This run uses the ASAP7 PDK with modified .lib files. The gates' delay, capacitance and power values were changed, so the results differ from those of the original ASAP7. The other PDK files (.lef, .gds, wire RC) are unchanged.

==> src/rtl/doodle_pkg.sv <==
// doodle_pkg: shared types, segment table and score limits for the doodle score block
package doodle_pkg;
  typedef enum logic {PLAY, OVER} state_e;
  localparam logic [6:0] SEG_LUT [0:9] = '{7'h3F, 7'h06, 7'h5B, 7'h4F, 7'h66,
                                           7'h6D, 7'h7D, 7'h07, 7'h7F, 7'h6F};
  localparam logic [6:0] SEG_DASH = 7'h40;
  localparam logic [11:0] SCORE_MAX = 12'h999;
  function automatic logic [6:0] seg_of(input logic [3:0] d);
    return d > 4'd9 ? SEG_DASH : SEG_LUT[d];
  endfunction
  function automatic logic bcd_gt(input logic [11:0] a, input logic [11:0] b);
    return a[11:8] != b[11:8] ? a[11:8] > b[11:8] :
           a[7:4] != b[7:4]   ? a[7:4] > b[7:4]   : a[3:0] > b[3:0];
  endfunction
endpackage

==> src/rtl/doodle_score_if.sv <==
// doodle_score_if: game-core inputs and score/display outputs of the doodle score block
interface doodle_score_if #(parameter int MAP_W = 6);
  logic             tick_slow;
  logic [MAP_W-1:0] map_move;
  logic             coll_rst;
  logic [2:0]       sel;
  logic [7:0]       seg;
  logic [11:0]      score;
  logic [11:0]      hi_score;
  logic             game_over;
  modport master (output tick_slow, map_move, coll_rst, sel,
                  input  seg, score, hi_score, game_over);
  modport slave  (input  tick_slow, map_move, coll_rst, sel,
                  output seg, score, hi_score, game_over);
endinterface

==> src/rtl/doodle_score_bcd3_counter.sv <==
// bcd3_counter: 3-digit BCD up-counter with sync clear, saturating at 999
module bcd3_counter
  import doodle_pkg::*;
(
  input  logic        clk,
  input  logic        rst,
  input  logic        clr,
  input  logic        inc,
  output logic [11:0] q
);
  logic [11:0] q_d, q_q;
  logic        en, ones_c, tens_c;
  // clear wins; otherwise ripple the BCD carry ones->tens->hundreds unless saturated
  always_comb begin
    en     = inc && q_q != SCORE_MAX;
    ones_c = q_q[3:0] == 4'd9;
    tens_c = ones_c && q_q[7:4] == 4'd9;
    q_d    = clr ? 12'h000 :
             !en ? q_q :
             {tens_c ? q_q[11:8] + 4'd1 : q_q[11:8],
              tens_c ? 4'd0 : ones_c ? q_q[7:4] + 4'd1 : q_q[7:4],
              ones_c ? 4'd0 : q_q[3:0] + 4'd1};
  end
  // count register
  always_ff @(posedge clk or negedge rst) begin
    if (!rst) q_q <= 12'h000;
    else      q_q <= q_d;
  end
  assign q = q_q;
endmodule

==> src/rtl/doodle_score.sv <==
// doodle_score: climb-row scoring, high score, PLAY/OVER FSM and 7-segment digit drive
module doodle_score
  import doodle_pkg::*;
#(
  parameter int MAP_W     = 6,
  parameter int OVER_HOLD = 32,
  parameter int BLINK_DIV = 3
)(
  input logic            clk,
  input logic            rst,
  doodle_score_if.slave  bus
);
  localparam int HW = $clog2(OVER_HOLD + 1);
  localparam logic [HW-1:0] HOLD_INIT = HW'(OVER_HOLD - 1);

  state_e           state_d, state_q;
  logic [MAP_W-1:0] map_q, delta;
  logic             first_q, climb;
  logic [HW-1:0]    hold_d, hold_q;
  logic [BLINK_DIV:0] blink_d, blink_q;
  logic [11:0]      hi_d, hi_q, score;
  logic             game_over_d, game_over_q;
  logic [7:0]       seg_d, seg_q;
  logic             clr, inc;
  logic [15:0]      src;
  logic [1:0]       idx;
  logic [3:0]       digit;
  logic             blank;

  bcd3_counter u_score (.clk(clk), .rst(rst), .clr(clr), .inc(inc), .q(score));

  // scroll tracking: the first sample after reset only seeds map_q
  always_ff @(posedge clk or negedge rst) begin
    if (!rst) begin
      map_q   <= '0;
      first_q <= 1'b1;
    end else begin
      map_q   <= bus.map_move;
      first_q <= 1'b0;
    end
  end

  // a forward step of exactly one row (modulo the map width) is a climb
  always_comb begin
    delta = bus.map_move - map_q;
    climb = !first_q && delta == MAP_W'(1);
  end

  // game FSM: collision ends the game and banks the best score, hold timer returns to play
  always_comb begin
    state_d     = state_q;
    hold_d      = hold_q;
    hi_d        = hi_q;
    blink_d     = bus.tick_slow ? blink_q + 1'b1 : blink_q;
    clr         = 1'b0;
    inc         = 1'b0;
    game_over_d = state_q == OVER;
    if (state_q == PLAY) begin
      if (bus.coll_rst) begin
        state_d = OVER;
        hold_d  = HOLD_INIT;
        blink_d = '0;
        hi_d    = bcd_gt(score, hi_q) ? score : hi_q;
      end else begin
        inc = climb;
      end
    end else if (bus.coll_rst) begin
      hold_d = HOLD_INIT;
    end else if (bus.tick_slow) begin
      state_d = hold_q == '0 ? PLAY : OVER;
      clr     = hold_q == '0;
      hold_d  = hold_q == '0 ? hold_q : hold_q - 1'b1;
    end
  end

  // scan mux and decoder; score digits blink while the game is over
  always_comb begin
    src   = {4'h0, bus.sel < 3'd3 ? score : hi_q};
    idx   = bus.sel < 3'd3 ? bus.sel[1:0] : 2'(bus.sel - 3'd3);
    digit = src[{idx, 2'b00} +: 4];
    blank = bus.sel > 3'd5 || (bus.sel < 3'd3 && state_q == OVER && blink_q[BLINK_DIV]);
    seg_d = blank ? 8'h00 : {bus.sel == 3'd3, seg_of(digit)};
  end

  // state, timers, high score and registered outputs
  always_ff @(posedge clk or negedge rst) begin
    if (!rst) begin
      state_q     <= PLAY;
      hold_q      <= '0;
      blink_q     <= '0;
      hi_q        <= 12'h000;
      game_over_q <= 1'b0;
      seg_q       <= 8'h00;
    end else begin
      state_q     <= state_d;
      hold_q      <= hold_d;
      blink_q     <= blink_d;
      hi_q        <= hi_d;
      game_over_q <= game_over_d;
      seg_q       <= seg_d;
    end
  end

  assign bus.seg       = seg_q;
  assign bus.score     = score;
  assign bus.hi_score  = hi_q;
  assign bus.game_over = game_over_q;
endmodule

==> src/flat_wrapper.sv <==
// flat-port wrapper written by rule: the top's interface ports become plain ports
module doodle_score_flat import doodle_pkg::*;
#(
  parameter int MAP_W     = 6,
  parameter int OVER_HOLD = 32,
  parameter int BLINK_DIV = 3
)
  (clk, rst, bus_tick_slow, bus_map_move, bus_coll_rst, bus_sel, bus_seg, bus_score, bus_hi_score, bus_game_over);
  doodle_score_if #(.MAP_W(MAP_W)) bus_i ();
  input logic clk;
  input logic rst;
  input wire logic [$bits(bus_i.tick_slow)-1:0] bus_tick_slow;
  input wire logic [$bits(bus_i.map_move)-1:0] bus_map_move;
  input wire logic [$bits(bus_i.coll_rst)-1:0] bus_coll_rst;
  input wire logic [$bits(bus_i.sel)-1:0] bus_sel;
  output wire logic [$bits(bus_i.seg)-1:0] bus_seg;
  output wire logic [$bits(bus_i.score)-1:0] bus_score;
  output wire logic [$bits(bus_i.hi_score)-1:0] bus_hi_score;
  output wire logic [$bits(bus_i.game_over)-1:0] bus_game_over;
  assign bus_i.tick_slow = bus_tick_slow;
  assign bus_i.map_move = bus_map_move;
  assign bus_i.coll_rst = bus_coll_rst;
  assign bus_i.sel = bus_sel;
  assign bus_seg = bus_i.seg;
  assign bus_score = bus_i.score;
  assign bus_hi_score = bus_i.hi_score;
  assign bus_game_over = bus_i.game_over;
  doodle_score #(.MAP_W(MAP_W), .OVER_HOLD(OVER_HOLD), .BLINK_DIV(BLINK_DIV)) u_core (.clk(clk), .rst(rst), .bus(bus_i));
endmodule
==> config.mk <==
export PLATFORM = asap7
export DESIGN_NAME = doodle_score_flat
export DESIGN_NICKNAME = d
export VERILOG_FILES = /design/src/rtl/doodle_pkg.sv /design/src/rtl/doodle_score_if.sv /design/src/rtl/doodle_score_bcd3_counter.sv /design/src/rtl/doodle_score.sv /design/src/flat_wrapper.sv
export SDC_FILE = /design/constraint.sdc
export NUM_CORES = 1
export LEC_CHECK = 0
export ABC_CLOCK_PERIOD_IN_PS = 420
export BUFFER_PORTS_ARGS = -buffer_cell BUFx2_ASAP7_75t_R
export CAP_MARGIN = 20
export CORE_MARGIN = 1
export CORE_UTILIZATION = 59
export CORNER = TC
export CTS_CLUSTER_DIAMETER = 8
export CTS_CLUSTER_SIZE = 25
export DETAILED_ROUTE_END_ITERATION = 10
export GPL_ROUTABILITY_DRIVEN = 0
export PLACE_DENSITY_LB_ADDON = 0.05
export SYNTH_ARGS = -nofsm -noshare
export SYNTH_HDL_FRONTEND = slang
export SYNTH_SLANG_ARGS = --single-unit
export TC_NLDM_LIB_FILES = /design/modified/asap7sc7p5t_AO_RVT_TT_nldm_211120.lib /design/modified/asap7sc7p5t_INVBUF_RVT_TT_nldm_220122.lib /design/modified/asap7sc7p5t_OA_RVT_TT_nldm_211120.lib /design/modified/asap7sc7p5t_SIMPLE_RVT_TT_nldm_211120.lib /design/modified/asap7sc7p5t_SEQ_RVT_TT_nldm_220123.lib
==> constraint.sdc <==
# times in ps, capacitances in fF
create_clock -name clk -period 420 [get_ports clk]
set_clock_uncertainty 20 [all_clocks]
set_input_delay 126 -clock clk [delete_from_list [all_inputs] [get_ports clk]]
set_output_delay 126 -clock clk [all_outputs]
set_load 2 [all_outputs]
==> asap7_excerpts/config.mk <==
# Some lines of asap7/config.mk
# A value set with ?= is a default, which the design's own settings replace.
export DONT_USE_CELLS          = *x1p*_ASAP7* *xp*_ASAP7*
export DONT_USE_CELLS          += SDF* ICG*
export PLACE_DENSITY ?= 0.60
export MIN_ROUTING_LAYER       ?= M2
export MIN_CLK_ROUTING_LAYER   ?= M4
export MAX_ROUTING_LAYER       ?= M7
==> asap7_excerpts/tech.lef <==
# Some lines of asap7/lef/asap7_tech_1x_201209.lef
LAYER M1
  TYPE ROUTING ;
  DIRECTION VERTICAL ;
  PITCH 0.036 ;
  WIDTH 0.018 ;
END M1
LAYER M2
  TYPE ROUTING ;
  DIRECTION HORIZONTAL ;
  WIDTH 0.018 ;
  PITCH 0.045 0.036 ;
END M2
LAYER M3
  TYPE ROUTING ;
  DIRECTION VERTICAL ;
  PITCH 0.036 ;
  WIDTH 0.018 ;
END M3
LAYER M4
  TYPE ROUTING ;
  DIRECTION HORIZONTAL ;
  PITCH 0.048 ;
  WIDTH 0.024 ;
END M4
LAYER M5
  TYPE ROUTING ;
  DIRECTION VERTICAL ;
  PITCH 0.048 ;
  WIDTH 0.024 ;
END M5
LAYER M6
  TYPE ROUTING ;
  DIRECTION HORIZONTAL ;
  PITCH 0.064 ;
  WIDTH 0.032 ;
END M6
LAYER M7
  TYPE ROUTING ;
  DIRECTION VERTICAL ;
  PITCH 0.064 ;
  WIDTH 0.032 ;
  TYPE ROUTING ;
  DIRECTION VERTICAL ;
END M7
# Some lines of asap7/lef/asap7sc7p5t_28_R_1x_220121a.lef
SITE asap7sc7p5t
  CLASS CORE ;
  SIZE 0.054 BY 0.270 ;
END asap7sc7p5t
==> asap7_excerpts/setRC.tcl <==
# Some lines of asap7/setRC.tcl
# Resistance in kohm and capacitance in fF, per um of wire. Final timing uses extracted values instead.
set_layer_rc -layer M2 -resistance 4.62311E-02 -capacitance 1.84542E-01
set_layer_rc -layer M3 -resistance 3.63251E-02 -capacitance 1.53955E-01
set_layer_rc -layer M4 -resistance 2.03083E-02 -capacitance 1.89434E-01
set_layer_rc -layer M5 -resistance 1.93005E-02 -capacitance 1.71593E-01
set_layer_rc -layer M6 -resistance 1.18619E-02 -capacitance 1.76146E-01
set_layer_rc -layer M7 -resistance 1.25311E-02 -capacitance 1.47030E-01
set_wire_rc -signal -resistance 3.23151E-02 -capacitance 1.73323E-01
set_wire_rc -clock -resistance 5.13971E-02 -capacitance 1.44549E-01
==> asap7_excerpts/modified/cells.lib <==
/* modified .lib: these are not the original PDK's values */
/* Excerpt of the modified library that the flow read. It holds, for a selection of cell families,
   the type with the most total area after synthesis (run 1). Some cells of the worst setup path
   after synthesis (run 1) are included. Some of that path's arcs have their delay table, with only
   the index points near the path's slews and loads. Of an arc's conditions, only those that set its
   delay on the path are kept. The other tables are samples, cut to their first index points. Units
   and nominal conditions, the same in each file, are given once. Everything else is left out. */
/* /design/modified/asap7sc7p5t_AO_RVT_TT_nldm_211120.lib (modified) */
library (asap7sc7p5t_AO_RVT_TT_nldm_211120) {
  delay_model : table_lookup;
  capacitive_load_unit (1,ff);
  leakage_power_unit : "1pW";
  time_unit : "1ps";
  voltage_unit : "1V";
  input_threshold_pct_fall : 50;
  input_threshold_pct_rise : 50;
  nom_voltage : 0.7;
  output_threshold_pct_fall : 50;
  output_threshold_pct_rise : 50;
  slew_lower_threshold_pct_fall : 10;
  slew_lower_threshold_pct_rise : 10;
  slew_upper_threshold_pct_fall : 90;
  slew_upper_threshold_pct_rise : 90;
  lu_table_template (delay_template_7x7_x1) {
    variable_1 : input_net_transition;
    variable_2 : total_output_net_capacitance;
  }
  cell (AOI21x1_ASAP7_75t_R) {
    area : 0.11664;
    leakage_power () {
      value : 179.012;
    }
    pin (Y) {
      direction : output;
      function : "(!A1 * !B) + (!A2 * !B)";
      max_capacitance : 23.04;
      timing () {
        related_pin : "A2";
        timing_sense : negative_unate;
        timing_type : combinational;
        cell_rise (delay_template_7x7_x1) {
          index_1 ("10, 20");
          index_2 ("0.36, 0.72, 1.44");
          values ( \
            "6.42915, 7.32356, 9.12788", \
            "7.85553, 8.89327, 10.8169" \
          );
        }
      }
    }
    pin (A1) {
      direction : input;
      capacitance : 1.44628;
      rise_capacitance : 1.42848;
      fall_capacitance : 1.44628;
    }
    pin (A2) {
      direction : input;
      capacitance : 1.25228;
      rise_capacitance : 1.25228;
      fall_capacitance : 1.2512;
    }
    pin (B) {
      direction : input;
      capacitance : 1.47468;
      rise_capacitance : 1.47468;
      fall_capacitance : 1.47212;
    }
  }
}
/* /design/modified/asap7sc7p5t_INVBUF_RVT_TT_nldm_220122.lib (modified) */
library (asap7sc7p5t_INVBUF_RVT_TT_nldm_211120) {
  lu_table_template (delay_template_7x7_x1) {
    variable_1 : input_net_transition;
    variable_2 : total_output_net_capacitance;
  }
  cell (BUFx2_ASAP7_75t_R) {
    area : 0.0729;
    leakage_power () {
      value : 175.99;
    }
    pin (Y) {
      direction : output;
      function : "A";
      max_capacitance : 92.16;
      timing () {
        related_pin : "A";
        timing_sense : positive_unate;
        timing_type : combinational;
        cell_rise (delay_template_7x7_x1) {
          index_1 ("5, 10, 20");
          index_2 ("1.44, 2.88");
          values ( \
            "16.1108, 19.265", \
            "17.8019, 20.8899", \
            "20.8752, 23.9841" \
          );
        }
      }
    }
    pin (A) {
      direction : input;
      capacitance : 0.566336;
      rise_capacitance : 0.566336;
      fall_capacitance : 0.566284;
    }
  }
  cell (INVx1_ASAP7_75t_R) {
    area : 0.04374;
    leakage_power () {
      value : 64.9717;
    }
    pin (Y) {
      direction : output;
      function : "!A";
      max_capacitance : 46.08;
      timing () {
        related_pin : "A";
        timing_sense : negative_unate;
        timing_type : combinational;
        cell_rise (delay_template_7x7_x1) {
          index_1 ("5, 10");
          index_2 ("0.72, 1.44, 2.88");
          values ( \
            "6.21643, 8.85712, 14.018", \
            "7.82942, 10.4543, 15.5816" \
          );
        }
      }
    }
    pin (A) {
      direction : input;
      capacitance : 0.799707;
      rise_capacitance : 0.799707;
      fall_capacitance : 0.799345;
    }
  }
}
/* /design/modified/asap7sc7p5t_OA_RVT_TT_nldm_211120.lib (modified) */
library (asap7sc7p5t_OA_RVT_TT_nldm_211120) {
  lu_table_template (delay_template_7x7_x1) {
    variable_1 : input_net_transition;
    variable_2 : total_output_net_capacitance;
  }
  power_lut_template (power_template_7x7_x1) {
    variable_1 : input_transition_time;
    variable_2 : total_output_net_capacitance;
  }
  cell (OA21x2_ASAP7_75t_R) {
    area : 0.10206;
    leakage_power () {
      value : 307.632;
    }
    pin (Y) {
      direction : output;
      function : "(A1 * B) + (A2 * B)";
      max_capacitance : 92.16;
      internal_power () {
        related_pin : "B";
        when : "(!A1 * A2)";
        rise_power (power_template_7x7_x1) {
          index_1 ("5, 10, 20");
          index_2 ("1.44, 2.88, 5.76");
          values ( \
            "0.21454, 0.224908, 0.235426", \
            "0.209966, 0.220021, 0.230809", \
            "0.204798, 0.209452, 0.221169" \
          );
        }
      }
    }
    pin (A1) {
      direction : input;
      capacitance : 0.549137;
      rise_capacitance : 0.541674;
      fall_capacitance : 0.549137;
    }
    pin (A2) {
      direction : input;
      capacitance : 0.579042;
      rise_capacitance : 0.578085;
      fall_capacitance : 0.579042;
    }
    pin (B) {
      direction : input;
      capacitance : 0.566927;
      rise_capacitance : 0.566927;
      fall_capacitance : 0.55946;
    }
  }
  cell (OA22x2_ASAP7_75t_R) {
    area : 0.1458;
    pin (Y) {
      direction : output;
      function : "(A1 * B1) + (A1 * B2) + (A2 * B1) + (A2 * B2)";
      max_capacitance : 92.16;
      timing () {
        related_pin : "B2";
        timing_sense : positive_unate;
        timing_type : combinational;
        when : "(A1 * A2 * !B1)";
        cell_fall (delay_template_7x7_x1) {
          index_1 ("5, 10");
          index_2 ("1.44, 2.88");
          values ( \
            "16.865, 19.1644", \
            "17.7975, 20.0778" \
          );
        }
      }
    }
    pin (A1) {
      direction : input;
      capacitance : 0.541763;
      rise_capacitance : 0.535171;
      fall_capacitance : 0.541763;
    }
    pin (A2) {
      direction : input;
      capacitance : 0.580004;
      rise_capacitance : 0.580004;
      fall_capacitance : 0.579424;
    }
    pin (B1) {
      direction : input;
      capacitance : 0.49515;
      rise_capacitance : 0.495071;
      fall_capacitance : 0.49515;
    }
    pin (B2) {
      direction : input;
      capacitance : 0.549112;
      rise_capacitance : 0.549112;
      fall_capacitance : 0.542382;
    }
  }
}
/* /design/modified/asap7sc7p5t_SIMPLE_RVT_TT_nldm_211120.lib (modified) */
library (asap7sc7p5t_SIMPLE_RVT_TT_nldm_211120) {
  lu_table_template (delay_template_7x7_x1) {
    variable_1 : input_net_transition;
    variable_2 : total_output_net_capacitance;
  }
  power_lut_template (power_template_7x7_x1) {
    variable_1 : input_transition_time;
    variable_2 : total_output_net_capacitance;
  }
  cell (AND3x1_ASAP7_75t_R) {
    area : 0.08748;
    leakage_power () {
      value : 220.664;
    }
    pin (Y) {
      direction : output;
      function : "(A * B * C)";
      max_capacitance : 46.08;
    }
    pin (A) {
      direction : input;
      capacitance : 0.778477;
      rise_capacitance : 0.777615;
      fall_capacitance : 0.778477;
    }
    pin (B) {
      direction : input;
      capacitance : 0.72998;
      rise_capacitance : 0.72998;
      fall_capacitance : 0.714253;
    }
    pin (C) {
      direction : input;
      capacitance : 0.729023;
      rise_capacitance : 0.729023;
      fall_capacitance : 0.711846;
    }
  }
  cell (AND4x1_ASAP7_75t_R) {
    area : 0.10206;
    pin (Y) {
      direction : output;
      function : "(A * B * C * D)";
      max_capacitance : 46.08;
      timing () {
        related_pin : "A";
        timing_sense : positive_unate;
        timing_type : combinational;
        cell_rise (delay_template_7x7_x1) {
          index_1 ("5, 10");
          index_2 ("0.72, 1.44, 2.88");
          values ( \
            "15.3214, 17.7212, 21.7822", \
            "15.9781, 18.3984, 22.4295" \
          );
        }
      }
    }
    pin (A) {
      direction : input;
      capacitance : 0.784898;
      rise_capacitance : 0.783371;
      fall_capacitance : 0.784898;
    }
    pin (B) {
      direction : input;
      capacitance : 0.729328;
      rise_capacitance : 0.729328;
      fall_capacitance : 0.714343;
    }
    pin (C) {
      direction : input;
      capacitance : 0.725081;
      rise_capacitance : 0.725081;
      fall_capacitance : 0.707639;
    }
    pin (D) {
      direction : input;
      capacitance : 0.749468;
      rise_capacitance : 0.749468;
      fall_capacitance : 0.732339;
    }
  }
  cell (FAx1_ASAP7_75t_R) {
    area : 0.20412;
    pin (CON) {
      direction : output;
      function : "(!A * !B) + (!A * !CI) + (!B * !CI)";
      max_capacitance : 46.08;
      timing () {
        related_pin : "CI";
        timing_sense : negative_unate;
        timing_type : combinational;
        when : "(!A * B)";
        cell_rise (delay_template_7x7_x1) {
          index_1 ("5, 10, 20");
          index_2 ("0.72, 1.44, 2.88");
          values ( \
            "11.6734, 15.346, 22.5413", \
            "12.6455, 16.3029, 23.5041", \
            "14.5469, 18.2592, 25.4506" \
          );
        }
      }
    }
    pin (SN) {
      direction : output;
      function : "(A * B * !CI) + (A * !B * CI) + (!A * B * CI) + (!A * !B * !CI)";
      max_capacitance : 46.08;
    }
    pin (A) {
      direction : input;
      capacitance : 1.69907;
      rise_capacitance : 1.69566;
      fall_capacitance : 1.69907;
    }
    pin (B) {
      direction : input;
      capacitance : 1.85694;
      rise_capacitance : 1.85615;
      fall_capacitance : 1.85694;
    }
    pin (CI) {
      direction : input;
      capacitance : 1.38985;
      rise_capacitance : 1.38784;
      fall_capacitance : 1.38985;
    }
  }
  cell (MAJx2_ASAP7_75t_R) {
    area : 0.13122;
    leakage_power () {
      value : 521.099;
    }
    pin (Y) {
      direction : output;
      function : "(A * B) + (A * C) + (B * C)";
      max_capacitance : 92.16;
    }
    pin (A) {
      direction : input;
      capacitance : 0.555785;
      rise_capacitance : 0.555446;
      fall_capacitance : 0.555785;
    }
    pin (B) {
      direction : input;
      capacitance : 1.04877;
      rise_capacitance : 1.04046;
      fall_capacitance : 1.04877;
    }
    pin (C) {
      direction : input;
      capacitance : 0.891879;
      rise_capacitance : 0.891879;
      fall_capacitance : 0.891106;
    }
  }
  cell (NAND2x1_ASAP7_75t_R) {
    area : 0.08748;
    leakage_power () {
      value : 145.977;
    }
    pin (Y) {
      direction : output;
      function : "(!A) + (!B)";
      max_capacitance : 46.08;
      timing () {
        related_pin : "A";
        timing_sense : negative_unate;
        timing_type : combinational;
        cell_rise (delay_template_7x7_x1) {
          index_1 ("5, 10, 20");
          index_2 ("0.72, 1.44, 2.88");
          values ( \
            "5.60363, 7.2043, 10.3263", \
            "6.52995, 8.18316, 11.2947", \
            "8.50538, 10.1274, 13.2776" \
          );
        }
      }
    }
    pin (A) {
      direction : input;
      capacitance : 1.30704;
      rise_capacitance : 1.30704;
      fall_capacitance : 1.25924;
    }
    pin (B) {
      direction : input;
      capacitance : 1.30724;
      rise_capacitance : 1.30527;
      fall_capacitance : 1.30724;
    }
  }
  cell (NOR2x1_ASAP7_75t_R) {
    area : 0.08748;
    leakage_power () {
      value : 149.354;
    }
    pin (Y) {
      direction : output;
      function : "(!A * !B)";
      max_capacitance : 46.08;
      timing () {
        related_pin : "A";
        timing_sense : negative_unate;
        timing_type : combinational;
        cell_rise (delay_template_7x7_x1) {
          index_1 ("5, 10, 20");
          index_2 ("0.72, 1.44, 2.88");
          values ( \
            "7.78677, 10.1407, 14.778", \
            "9.04829, 11.4208, 16.0822", \
            "11.0512, 13.6912, 18.3776" \
          );
        }
      }
    }
    pin (A) {
      direction : input;
      capacitance : 0.951292;
      rise_capacitance : 0.915556;
      fall_capacitance : 0.951292;
    }
    pin (B) {
      direction : input;
      capacitance : 0.966321;
      rise_capacitance : 0.966321;
      fall_capacitance : 0.963974;
    }
  }
  cell (OR3x1_ASAP7_75t_R) {
    area : 0.08748;
    leakage_power () {
      value : 128.422;
    }
    pin (Y) {
      direction : output;
      function : "(A) + (B) + (C)";
      max_capacitance : 46.08;
    }
    pin (A) {
      direction : input;
      capacitance : 0.544188;
      rise_capacitance : 0.544188;
      fall_capacitance : 0.542259;
    }
    pin (B) {
      direction : input;
      capacitance : 0.508817;
      rise_capacitance : 0.498404;
      fall_capacitance : 0.508817;
    }
    pin (C) {
      direction : input;
      capacitance : 0.50908;
      rise_capacitance : 0.497695;
      fall_capacitance : 0.50908;
    }
  }
  cell (OR4x2_ASAP7_75t_R) {
    area : 0.11664;
    pin (Y) {
      direction : output;
      function : "(A) + (B) + (C) + (D)";
      max_capacitance : 92.16;
      timing () {
        related_pin : "C";
        timing_sense : positive_unate;
        timing_type : combinational;
        cell_fall (delay_template_7x7_x1) {
          index_1 ("10, 20, 40, 80");
          index_2 ("1.44, 2.88");
          values ( \
            "40.803, 44.9988", \
            "42.5837, 46.7675", \
            "46.0075, 50.1951", \
            "52.1858, 56.5137" \
          );
        }
      }
    }
    pin (A) {
      direction : input;
      capacitance : 0.546712;
      rise_capacitance : 0.546712;
      fall_capacitance : 0.545778;
    }
    pin (B) {
      direction : input;
      capacitance : 0.507451;
      rise_capacitance : 0.496669;
      fall_capacitance : 0.507451;
    }
    pin (C) {
      direction : input;
      capacitance : 0.504458;
      rise_capacitance : 0.493989;
      fall_capacitance : 0.504458;
    }
    pin (D) {
      direction : input;
      capacitance : 0.520479;
      rise_capacitance : 0.50916;
      fall_capacitance : 0.520479;
    }
  }
  cell (TIEHIx1_ASAP7_75t_R) {
    area : 0.04374;
    leakage_power () {
      value : 2.1307;
    }
    pin (H) {
      direction : output;
      function : "1";
    }
  }
  cell (XNOR2x2_ASAP7_75t_R) {
    area : 0.16038;
    leakage_power () {
      value : 390.286;
    }
    pin (Y) {
      direction : output;
      function : "(A * B) + (!A * !B)";
      max_capacitance : 92.16;
      timing () {
        related_pin : "A";
        timing_sense : negative_unate;
        timing_type : combinational;
        when : "!B";
        cell_fall (delay_template_7x7_x1) {
          index_1 ("20, 40");
          index_2 ("1.44, 2.88");
          values ( \
            "20.4258, 22.3421", \
            "22.8962, 24.815" \
          );
        }
      }
      timing () {
        related_pin : "B";
        timing_sense : negative_unate;
        timing_type : combinational;
        when : "!A";
        cell_rise (delay_template_7x7_x1) {
          index_1 ("5, 10, 20");
          index_2 ("1.44, 2.88, 5.76");
          values ( \
            "14.9465, 16.6968, 19.8804", \
            "15.7608, 17.4994, 20.6836", \
            "17.3428, 19.0945, 22.2795" \
          );
        }
      }
      internal_power () {
        related_pin : "B";
        when : "!A";
        rise_power (power_template_7x7_x1) {
          index_1 ("5, 10");
          index_2 ("1.44, 2.88, 5.76");
          values ( \
            "0.710052, 0.721417, 0.732585", \
            "0.704311, 0.715205, 0.725964" \
          );
        }
      }
    }
    pin (A) {
      direction : input;
      capacitance : 0.894843;
      rise_capacitance : 0.890922;
      fall_capacitance : 0.894843;
    }
    pin (B) {
      direction : input;
      capacitance : 0.86512;
      rise_capacitance : 0.86512;
      fall_capacitance : 0.768908;
    }
  }
}
/* /design/modified/asap7sc7p5t_SEQ_RVT_TT_nldm_220123.lib (modified) */
library (asap7sc7p5t_SEQ_RVT_TT_nldm_220123) {
  lu_table_template (delay_template_7x7) {
    variable_1 : input_net_transition;
    variable_2 : total_output_net_capacitance;
  }
  power_lut_template (passive_power_template_7x1) {
    variable_1 : input_transition_time;
  }
  cell (DFFASRHQNx1_ASAP7_75t_R) {
    area : 0.37908;
    leakage_power () {
      value : 542.483;
    }
    pin (QN) {
      direction : output;
      function : "IQN";
      max_capacitance : 46.08;
      timing () {
        related_pin : "CLK";
        timing_sense : non_unate;
        timing_type : rising_edge;
        cell_rise (delay_template_7x7) {
          index_1 ("5, 10");
          index_2 ("0.72, 1.44, 2.88");
          values ( \
            "28.2073, 31.0599, 35.7509", \
            "29.1559, 32.0076, 36.7017" \
          );
        }
      }
    }
    pin (CLK) {
      direction : input;
      capacitance : 0.509189;
      rise_capacitance : 0.509189;
      fall_capacitance : 0.507206;
      internal_power () {
        when : "(!D * !RESETN * !SETN * !QN)";
        rise_power (passive_power_template_7x1) {
          index_1 ("5, 10, 20");
          values ( \
            "0.395181, 0.39088, 0.383657" \
          );
        }
      }
    }
    pin (D) {
      direction : input;
      capacitance : 0.617847;
      rise_capacitance : 0.617847;
      fall_capacitance : 0.614631;
    }
    pin (RESETN) {
      direction : input;
      capacitance : 0.813769;
      rise_capacitance : 0.813769;
      fall_capacitance : 0.811056;
    }
    pin (SETN) {
      direction : input;
      capacitance : 1.1874;
      rise_capacitance : 1.18496;
      fall_capacitance : 1.1874;
    }
    ff (IQN,IQNN) {
      clear : "!SETN";
      clocked_on : "CLK";
      next_state : "!D";
      preset : "!RESETN";
    }
  }
}
Results with the modified .lib:
Use of the excerpt's cells after synthesis (run 1)

Instances and area:

| cell                          | number | area (um2) |
|---|---|---|
| DFFASRHQNx1                   | 51     | 19.333 |
| XNOR2x2                       | 15     | 2.406 |
| OA21x2                        | 21     | 2.143 |
| AND3x1                        | 23     | 2.012 |
| INVx1                         | 41     | 1.793 |
| AOI21x1                       | 15     | 1.750 |
| NAND2x1                       | 16     | 1.400 |
| BUFx2                         | 13     | 0.948 |
| OR3x1                         | 10     | 0.875 |
| MAJx2                         | 5      | 0.656 |
| NOR2x1                        | 7      | 0.612 |
| AND4x1                        | 4      | 0.408 |
| FAx1                          | 2      | 0.408 |
| OR4x2                         | 2      | 0.233 |
| OA22x2                        | 1      | 0.146 |
| TIEHIx1                       | 1      | 0.044 |
| types not in the excerpt (25) | 106    | 12.072 |
| all cells                     | 333    | 47.239 |

Cell delays on the worst setup path before layout (run 1)

Ideal clock, no wire load.

Kind: input to register
Arrival at the input port: 126.0 ps

Arcs:

| cell    | pins      | edges        | input transition (ps) | fanout | load (fF) | arc delay (ps) | output arrival (ps) |
|---|---|---|---|---|---|---|---|
| OA22x2  | B2 to Y   | fall to fall | 0.0                   | 2      | 1.17      | 15.5           | 141.5 |
| AO22x1  | B2 to Y   | fall to fall | 7.2                   | 1      | 1.39      | 17.4           | 158.9 |
| FAx1    | CI to CON | fall to rise | 9.9                   | 1      | 0.89      | 13.5           | 172.4 |
| XNOR2x2 | A to Y    | rise to fall | 23.6                  | 1      | 0.77      | 20.0           | 192.4 |
| XNOR2x2 | B to Y    | fall to rise | 5.2                   | 1      | 0.78      | 14.2           | 206.6 |
| AND4x1  | A to Y    | rise to rise | 5.2                   | 1      | 1.24      | 17.1           | 223.6 |
| OAI21x1 | B to Y    | rise to fall | 11.1                  | 9      | 4.74      | 14.2           | 237.8 |
| OR4x2   | C to Y    | fall to fall | 22.2                  | 2      | 1.22      | 42.3           | 280.1 |
| OR4x1   | D to Y    | fall to fall | 14.5                  | 1      | 1.25      | 37.0           | 317.1 |
| AOI21x1 | A2 to Y   | fall to rise | 15.9                  | 1      | 0.62      | 8.0            | 325.1 |

Data arrival time: 325.1 ps
Data required time: 389.6 ps
Slack: 64.6 ps

Results with the modified .lib:
==> results of run 1 <==
metal layers:
metal	GRT usage	vias to the layer above	share of wire
M7	0	-	0
M6	0	0	0
M5	0.0207	0	0.023
M4	0.0266	29	0.10
M3	0.190	217	0.51
M2	0.209	1847	0.37
M1	-	1265	-
placed cells by master (no fill, tap or decap), drive strengths merged, types with 15 or more instances in the layout:
cell type,n
AND2,21
XNOR2,15
INV,44
DFFASRHQN,51
AOI21,15
TIEHI,51
BUF,54
OA21,21
NAND2,16
AO21,20
AND3,23
cell type report:
cell class	instances	area (sq um)	area share
clock inverters	1	0.0583	0.00108
well taps	64	1.87	0.0346
repair buffers	48	3.60	0.0667
clock buffers	6	0.481	0.00891
flip-flops and latches	51	19.3	0.358
multi-input cells	221	24.4	0.451
tie cells	52	2.27	0.0421
inverters	43	2.01	0.0373
power by group:
part	leakage (nW)	switching (mW)	internal, mW	total (mW)
Combinational	52.8	0.0371	0.0474	0.0846
Clock	0.681	0.0463	0.0248	0.0711
Sequential	17.0	0.00730	0.181	0.188
worst paths after layout:
check	start	to	slack, ps
max reg2reg	u_core.u_score.q[2]	u_core.u_score.q[11]	103
max in group asynchronous	rst	u_core.bus.hi_score[10]	211
min in group asynchronous	rst	u_core.map_q[1]	88
max	bus_map_move[1]	u_core.u_score.q[7]	85
min reg2reg	u_core.bus.hi_score[3]	u_core.bus.hi_score[3]	16
min	u_core.bus.hi_score[3]	u_core.bus.hi_score[3]	16
sequential cells by signal, indices dropped and copies added (netlist names), 4 cells and up:
name,count
u_core.bus.seg,8
u_core.map_q,6
u_core.bus.hi_score,12
u_core.u_score.q,12
u_core.hold_q,6
u_core.blink_q,4
through the flow:
step	power [mW]	setup slack [ps]	instance area (sq um)	hold WS, ps	instances
floorplan	0.262	64.6	49.4	15.7	383
global placement	0.278	35.2	53.5	17.8	479
detailed placement	0.279	31.2	53.5	18.0	479
CTS	0.345	86.4	54.0	15.9	486
global route	0.352	81.4	54.0	16.7	486
finish	0.344	84.9	54.0	16.0	486
cell families after synthesis:
logic type / share of synthesized area
other: 0.00185
AOI/OAI and AO/OA: 0.208
xor gates and xnor gates: 0.0747
DFF: 0.409
adders and majority gates: 0.0225
buffers and inverters: 0.0731
and+or+nand+nor: 0.210
==> out/qor.txt, run 1 <==
status - complete, no violations
Worst-Margin Slew - 147 ps
Die ar. - 120 sq um
most used cell, CP - XNOR2x2
CP peak stage delay - 44 ps
Slew Limit Headroom - 0.541
Skew-Pair Late Insertion Delay - 57 ps
dpl hpwl - 676 microns
clock root buffer - BUFx2
setup bufs post-CTS - 0
average wire per standard cell - 1.82 microns
cells after synthesis - 333
IO Port Bufs - 45
Crit path depth - 11
PostCTS Resize Cnt - 0
number of buffers and inverters on the critical path - 1
CP Capture Type - flip-flop
crit start category - input pin
Primary FF master, synth - DFFASRHQNx1
family with the most delay on the worst path - simple AND/OR/NAND/NOR gates
first-pass iteration count of the detailed router - 4
CP max stage cell - OR4x2
Chip Width - 10.9 microns
M2 WL - 324 microns
starting density of the core - 0.614
Antenna Cells - 0
Ys Warns - 1
chip height - 10.9 microns
fmax - 2980 MHz
RSZ-0062 raised after global routing - false
Iter 0 DRT Violations - 90
drt drc - 0
Via density - 6.91
minimum clock period - 335 ps
CTS tree - done
clock sinks - 51
area leader, netlist - DFFASRHQNx1
post-synthesis sequential area ratio - 0.409
pwr/cell area - 6360 mW/mm^2
peak supply drop - 2.25 mV
syn avg cell area - 0.142 sq um
share of layout cells above drive strength 1 - 0.365
core area - 77.0 sq um
hold buffer count at cts - 0
cell row count - 32
GR Overflow Total - 0
area share of the largest cell type after synthesis - 0.409
final hold vios - 0
worst hold path depth - 1
setup_tns - 0 ps
vias in the first global route - 3,040
Leak - 70.5 nW
M4 wire length - 90 microns
Area Overhead vs Synth - 14.3%
routed via count - 3,358
worst path required time - 444 ps
Slew Limit Fails - 0
synth cell count leaders - 51 x DFFASRHQNx1, 41 x INVx1, 23 x AND3x1
final core utilization - 0.701
largest net degree at the start of global routing - 34
Worst Path Max Fanout - 9
post-route ant nets - 0
Hold Path Class - flip-flop to flip-flop
number of max-cap violations - 0
clk slew on worst S/H paths - 43 ps
Tcrit/Tclk final - 0.798
CTS H-Tree Depth - 2
CP cell instances - BUFx2, OA22x2, AO22x1, FAx1, XNOR2x2, XNOR2x2, AND4x1, OAI21x1, OR4x2, OR4x1, AOI21x1
R2R cell count - 7
Total Routing Usage GR - 0.0915
kind of critical path - input pin to flip-flop
routed wl M3 - 447 microns
IO Count - 46
Inserted Clock Buffers - 5
unique cell type count in the Yosys netlist - 41
fin nets - 437
cell area after synthesis - 47.2 sq um
clk buf depth - 2
top cells by area, synth - DFFASRHQNx1 41%, XNOR2x2 5.1%, OA21x2 4.5%, AND3x1 4.3%, AND2x2 3.9%
top-count cell post-synth - DFFASRHQNx1
Fill cells - 426
Async S/R FF share, synth - 1.00
Routed WL - 883 microns
Final setup viols - 0
wire length of the first global-routing pass - 1460 microns
Synth Register Bits - 51
CP Data Arrival Time - 359 ps
Note: power is estimated with default switching activity, not from simulation.
==> run 2, diff against run 1 <==
Settings changed: ABC_CLOCK_PERIOD_IN_PS 420 to 340.
Clock period 420 ps to 340 ps, I/O delays scaled along.
Results with the modified .lib:
==> out/qor.txt, run 2 (synthesis results as in run 1) <==
r2r endpoint - u_core.u_score.q[7] (was u_core.u_score.q[11])
Setup crit start - u_core.u_score.q[2] (was bus_map_move[1])
average wire per standard cell - 1.79 microns (was 1.82 microns)
Skew-Pair Late Insertion Delay - 56 ps (was 57 ps)
pwr/cell area - 7770 mW/mm^2 (was 6360 mW/mm^2)
status - complete, no violations (unchanged)
Tcrit/Tclk final - 0.968
Total Routing Usage GR - 0.0931 (was 0.0915)
hold buffer count at cts - 0 (unchanged)
Final setup viols - 0 (unchanged)
post-route ant nets - 0 (unchanged)
Via density - 6.89 (was 6.91)
Chip Width - 10.9 microns (unchanged)
chip height - 10.9 microns (unchanged)
Critical R2R Launch - u_core.u_score.q[2] (unchanged)
clk slew on worst S/H paths - 46 ps (was 43 ps)
first-pass iteration count of the detailed router - 4 (unchanged)
Worst-Margin Slew - 117 ps (was 147 ps)
kind of critical path - flip-flop to flip-flop (was input pin to flip-flop)
Worst Path Max Fanout - 7 (was 9)
Area Overhead vs Synth - 16.9% (was 14.3%)
Hold Path Class - flip-flop to flip-flop (unchanged)
Slew Limit Headroom - 0.634 (was 0.541)
Worst R2R Setup Slack - 11 ps (was 103 ps)
most frequent cells in the layout - 51 x DFFASRHQNx1, 51 x TIEHIx1, 50 x BUFx2 (unchanged)
worst hold slack - 16.5 ps (was 16.0 ps)
PostCTS Resize Cnt - 0 (unchanged)
Iter 0 DRT Violations - 88 (was 90)
CTS H-Tree Depth - 2 (unchanged)
IO Count - 46 (unchanged)
share of layout cells above drive strength 1 - 0.385 (was 0.365)
Die ar. - 120 sq um (unchanged)
clk buf depth - 2 (unchanged)
clock sinks - 51 (unchanged)
post-place instance area - 54.7 sq um (was 53.5 sq um)
core area - 77.0 sq um (unchanged)
Inserted Clock Buffers - 5 (unchanged)
peak supply drop - 2.58 mV (was 2.25 mV)
vias in the first global route - 3,148 (was 3,040)
Critical Path Sink - u_core.u_score.q[7] (unchanged)
CP Data Arrival Time - 353 ps (was 359 ps)
fin nets - 451 (was 437)
Leak - 73.0 nW (was 70.5 nW)
wire length of the first global-routing pass - 1480 microns (was 1460 microns)
Antenna Cells - 0 (unchanged)
Routed WL - 897 microns (was 883 microns)
CTS tree - done (unchanged)
RSZ-0062 raised after global routing - false (unchanged)
IO Port Bufs - 45 (unchanged)
R2R cell count - 9 (was 7)
crit start category - flip-flop (was input pin)
CP Capture Type - flip-flop (unchanged)
drt drc - 0 (unchanged)
final core utilization - 0.717 (was 0.701)
dpl hpwl - 693 microns (was 676 microns)
pre-CTS setup slack - -16.8 ps (was 31.2 ps)
cell row count - 32 (unchanged)
starting density of the core - 0.614 (unchanged)
design area - 55.2 sq um (was 54.0 sq um)
clock root buffer - BUFx2 (unchanged)
final hold vios - 0 (unchanged)
routed via count - 3,447 (was 3,358)
setup bufs post-CTS - 0 (unchanged)
GR Overflow Total - 0 (unchanged)
final worst setup slack - 10.9 ps (was 84.9 ps)
fmax - 3040 MHz
number of max-cap violations - 0 (unchanged)
Slew Limit Fails - 0 (unchanged)
worst path required time - 364 ps (was 444 ps)
largest net degree at the start of global routing - 24 (was 34)
minimum clock period - 329 ps
[run 2: cell count changes in the layout (fill, tap and decap cells not counted), sizes merged]
| cell | change |
|---|---|
| BUF | +14 |
[run 2: per-stage QoR]
| step | setup TNS (ps) | total power [mW] | instances |
|---|---|---|---|
| CTS | 0 | 0.429 | 500 |
| finish | 0 | 0.429 | 500 |
| global route | 0 | 0.438 | 500 |
| detailed placement | -97.8 | 0.348 | 493 |
| global placement | -61.0 | 0.347 | 493 |
| floorplan | 0 | 0.324 | 383 |
[run 2: layout make-up]
class                   instances  area (sq um)
repair buffers                 62          4.83
multi-input cells             221          24.4
clock buffers                   6         0.481
clock inverters                 1        0.0583
fillers                       444          21.8
flip-flops and latches         51          19.3
inverters                      43          2.01
tie cells                      52          2.27
well taps                      64          1.87
[run 2: per-layer routing]
metal  vias up  GRT usage  wire length [microns]
M1        1293          -                      -
M2        1891      0.214                    321
M3         233      0.196                    468
M4          30     0.0209                     88
M5           0     0.0207                     19
M6           0          0                      0
M7           -          0                      0
[run 2: worst min path at each step]
stage	start	to	cells past startpoint
6_report	u_core.blink_q[2]	u_core.blink_q[2]	2
4_1_cts	u_core.blink_q[2]	u_core.blink_q[2]	2
3_3_place_gp	u_core.blink_q[2]	u_core.blink_q[2]	2
2_1_floorplan	u_core.bus.hi_score[11]	u_core.bus.hi_score[11]	1
5_1_grt	u_core.bus.hi_score[3]	u_core.bus.hi_score[3]	1
3_5_place_dp	u_core.blink_q[2]	u_core.blink_q[2]	2
[run 2: where the power goes]
group | total [mW] | leakage (nW) | internal [mW] | switching (mW)
sequential | 0.232 | 17.0 | 0.223 | 0.00869
clock | 0.0888 | 0.681 | 0.0306 | 0.0581
combinational | 0.109 | 55.3 | 0.0616 | 0.0471
[run 2: critical path: stages (launching register included)]
cell,delay (ps)
DFFASRHQNx1,61
INVx8,14
OR4x2,51
OR5x1,64
OAI21x1,22
BUFx3,24
NOR2x1,17
BUFx3,21
AO21x1,15
AOI21x1,7
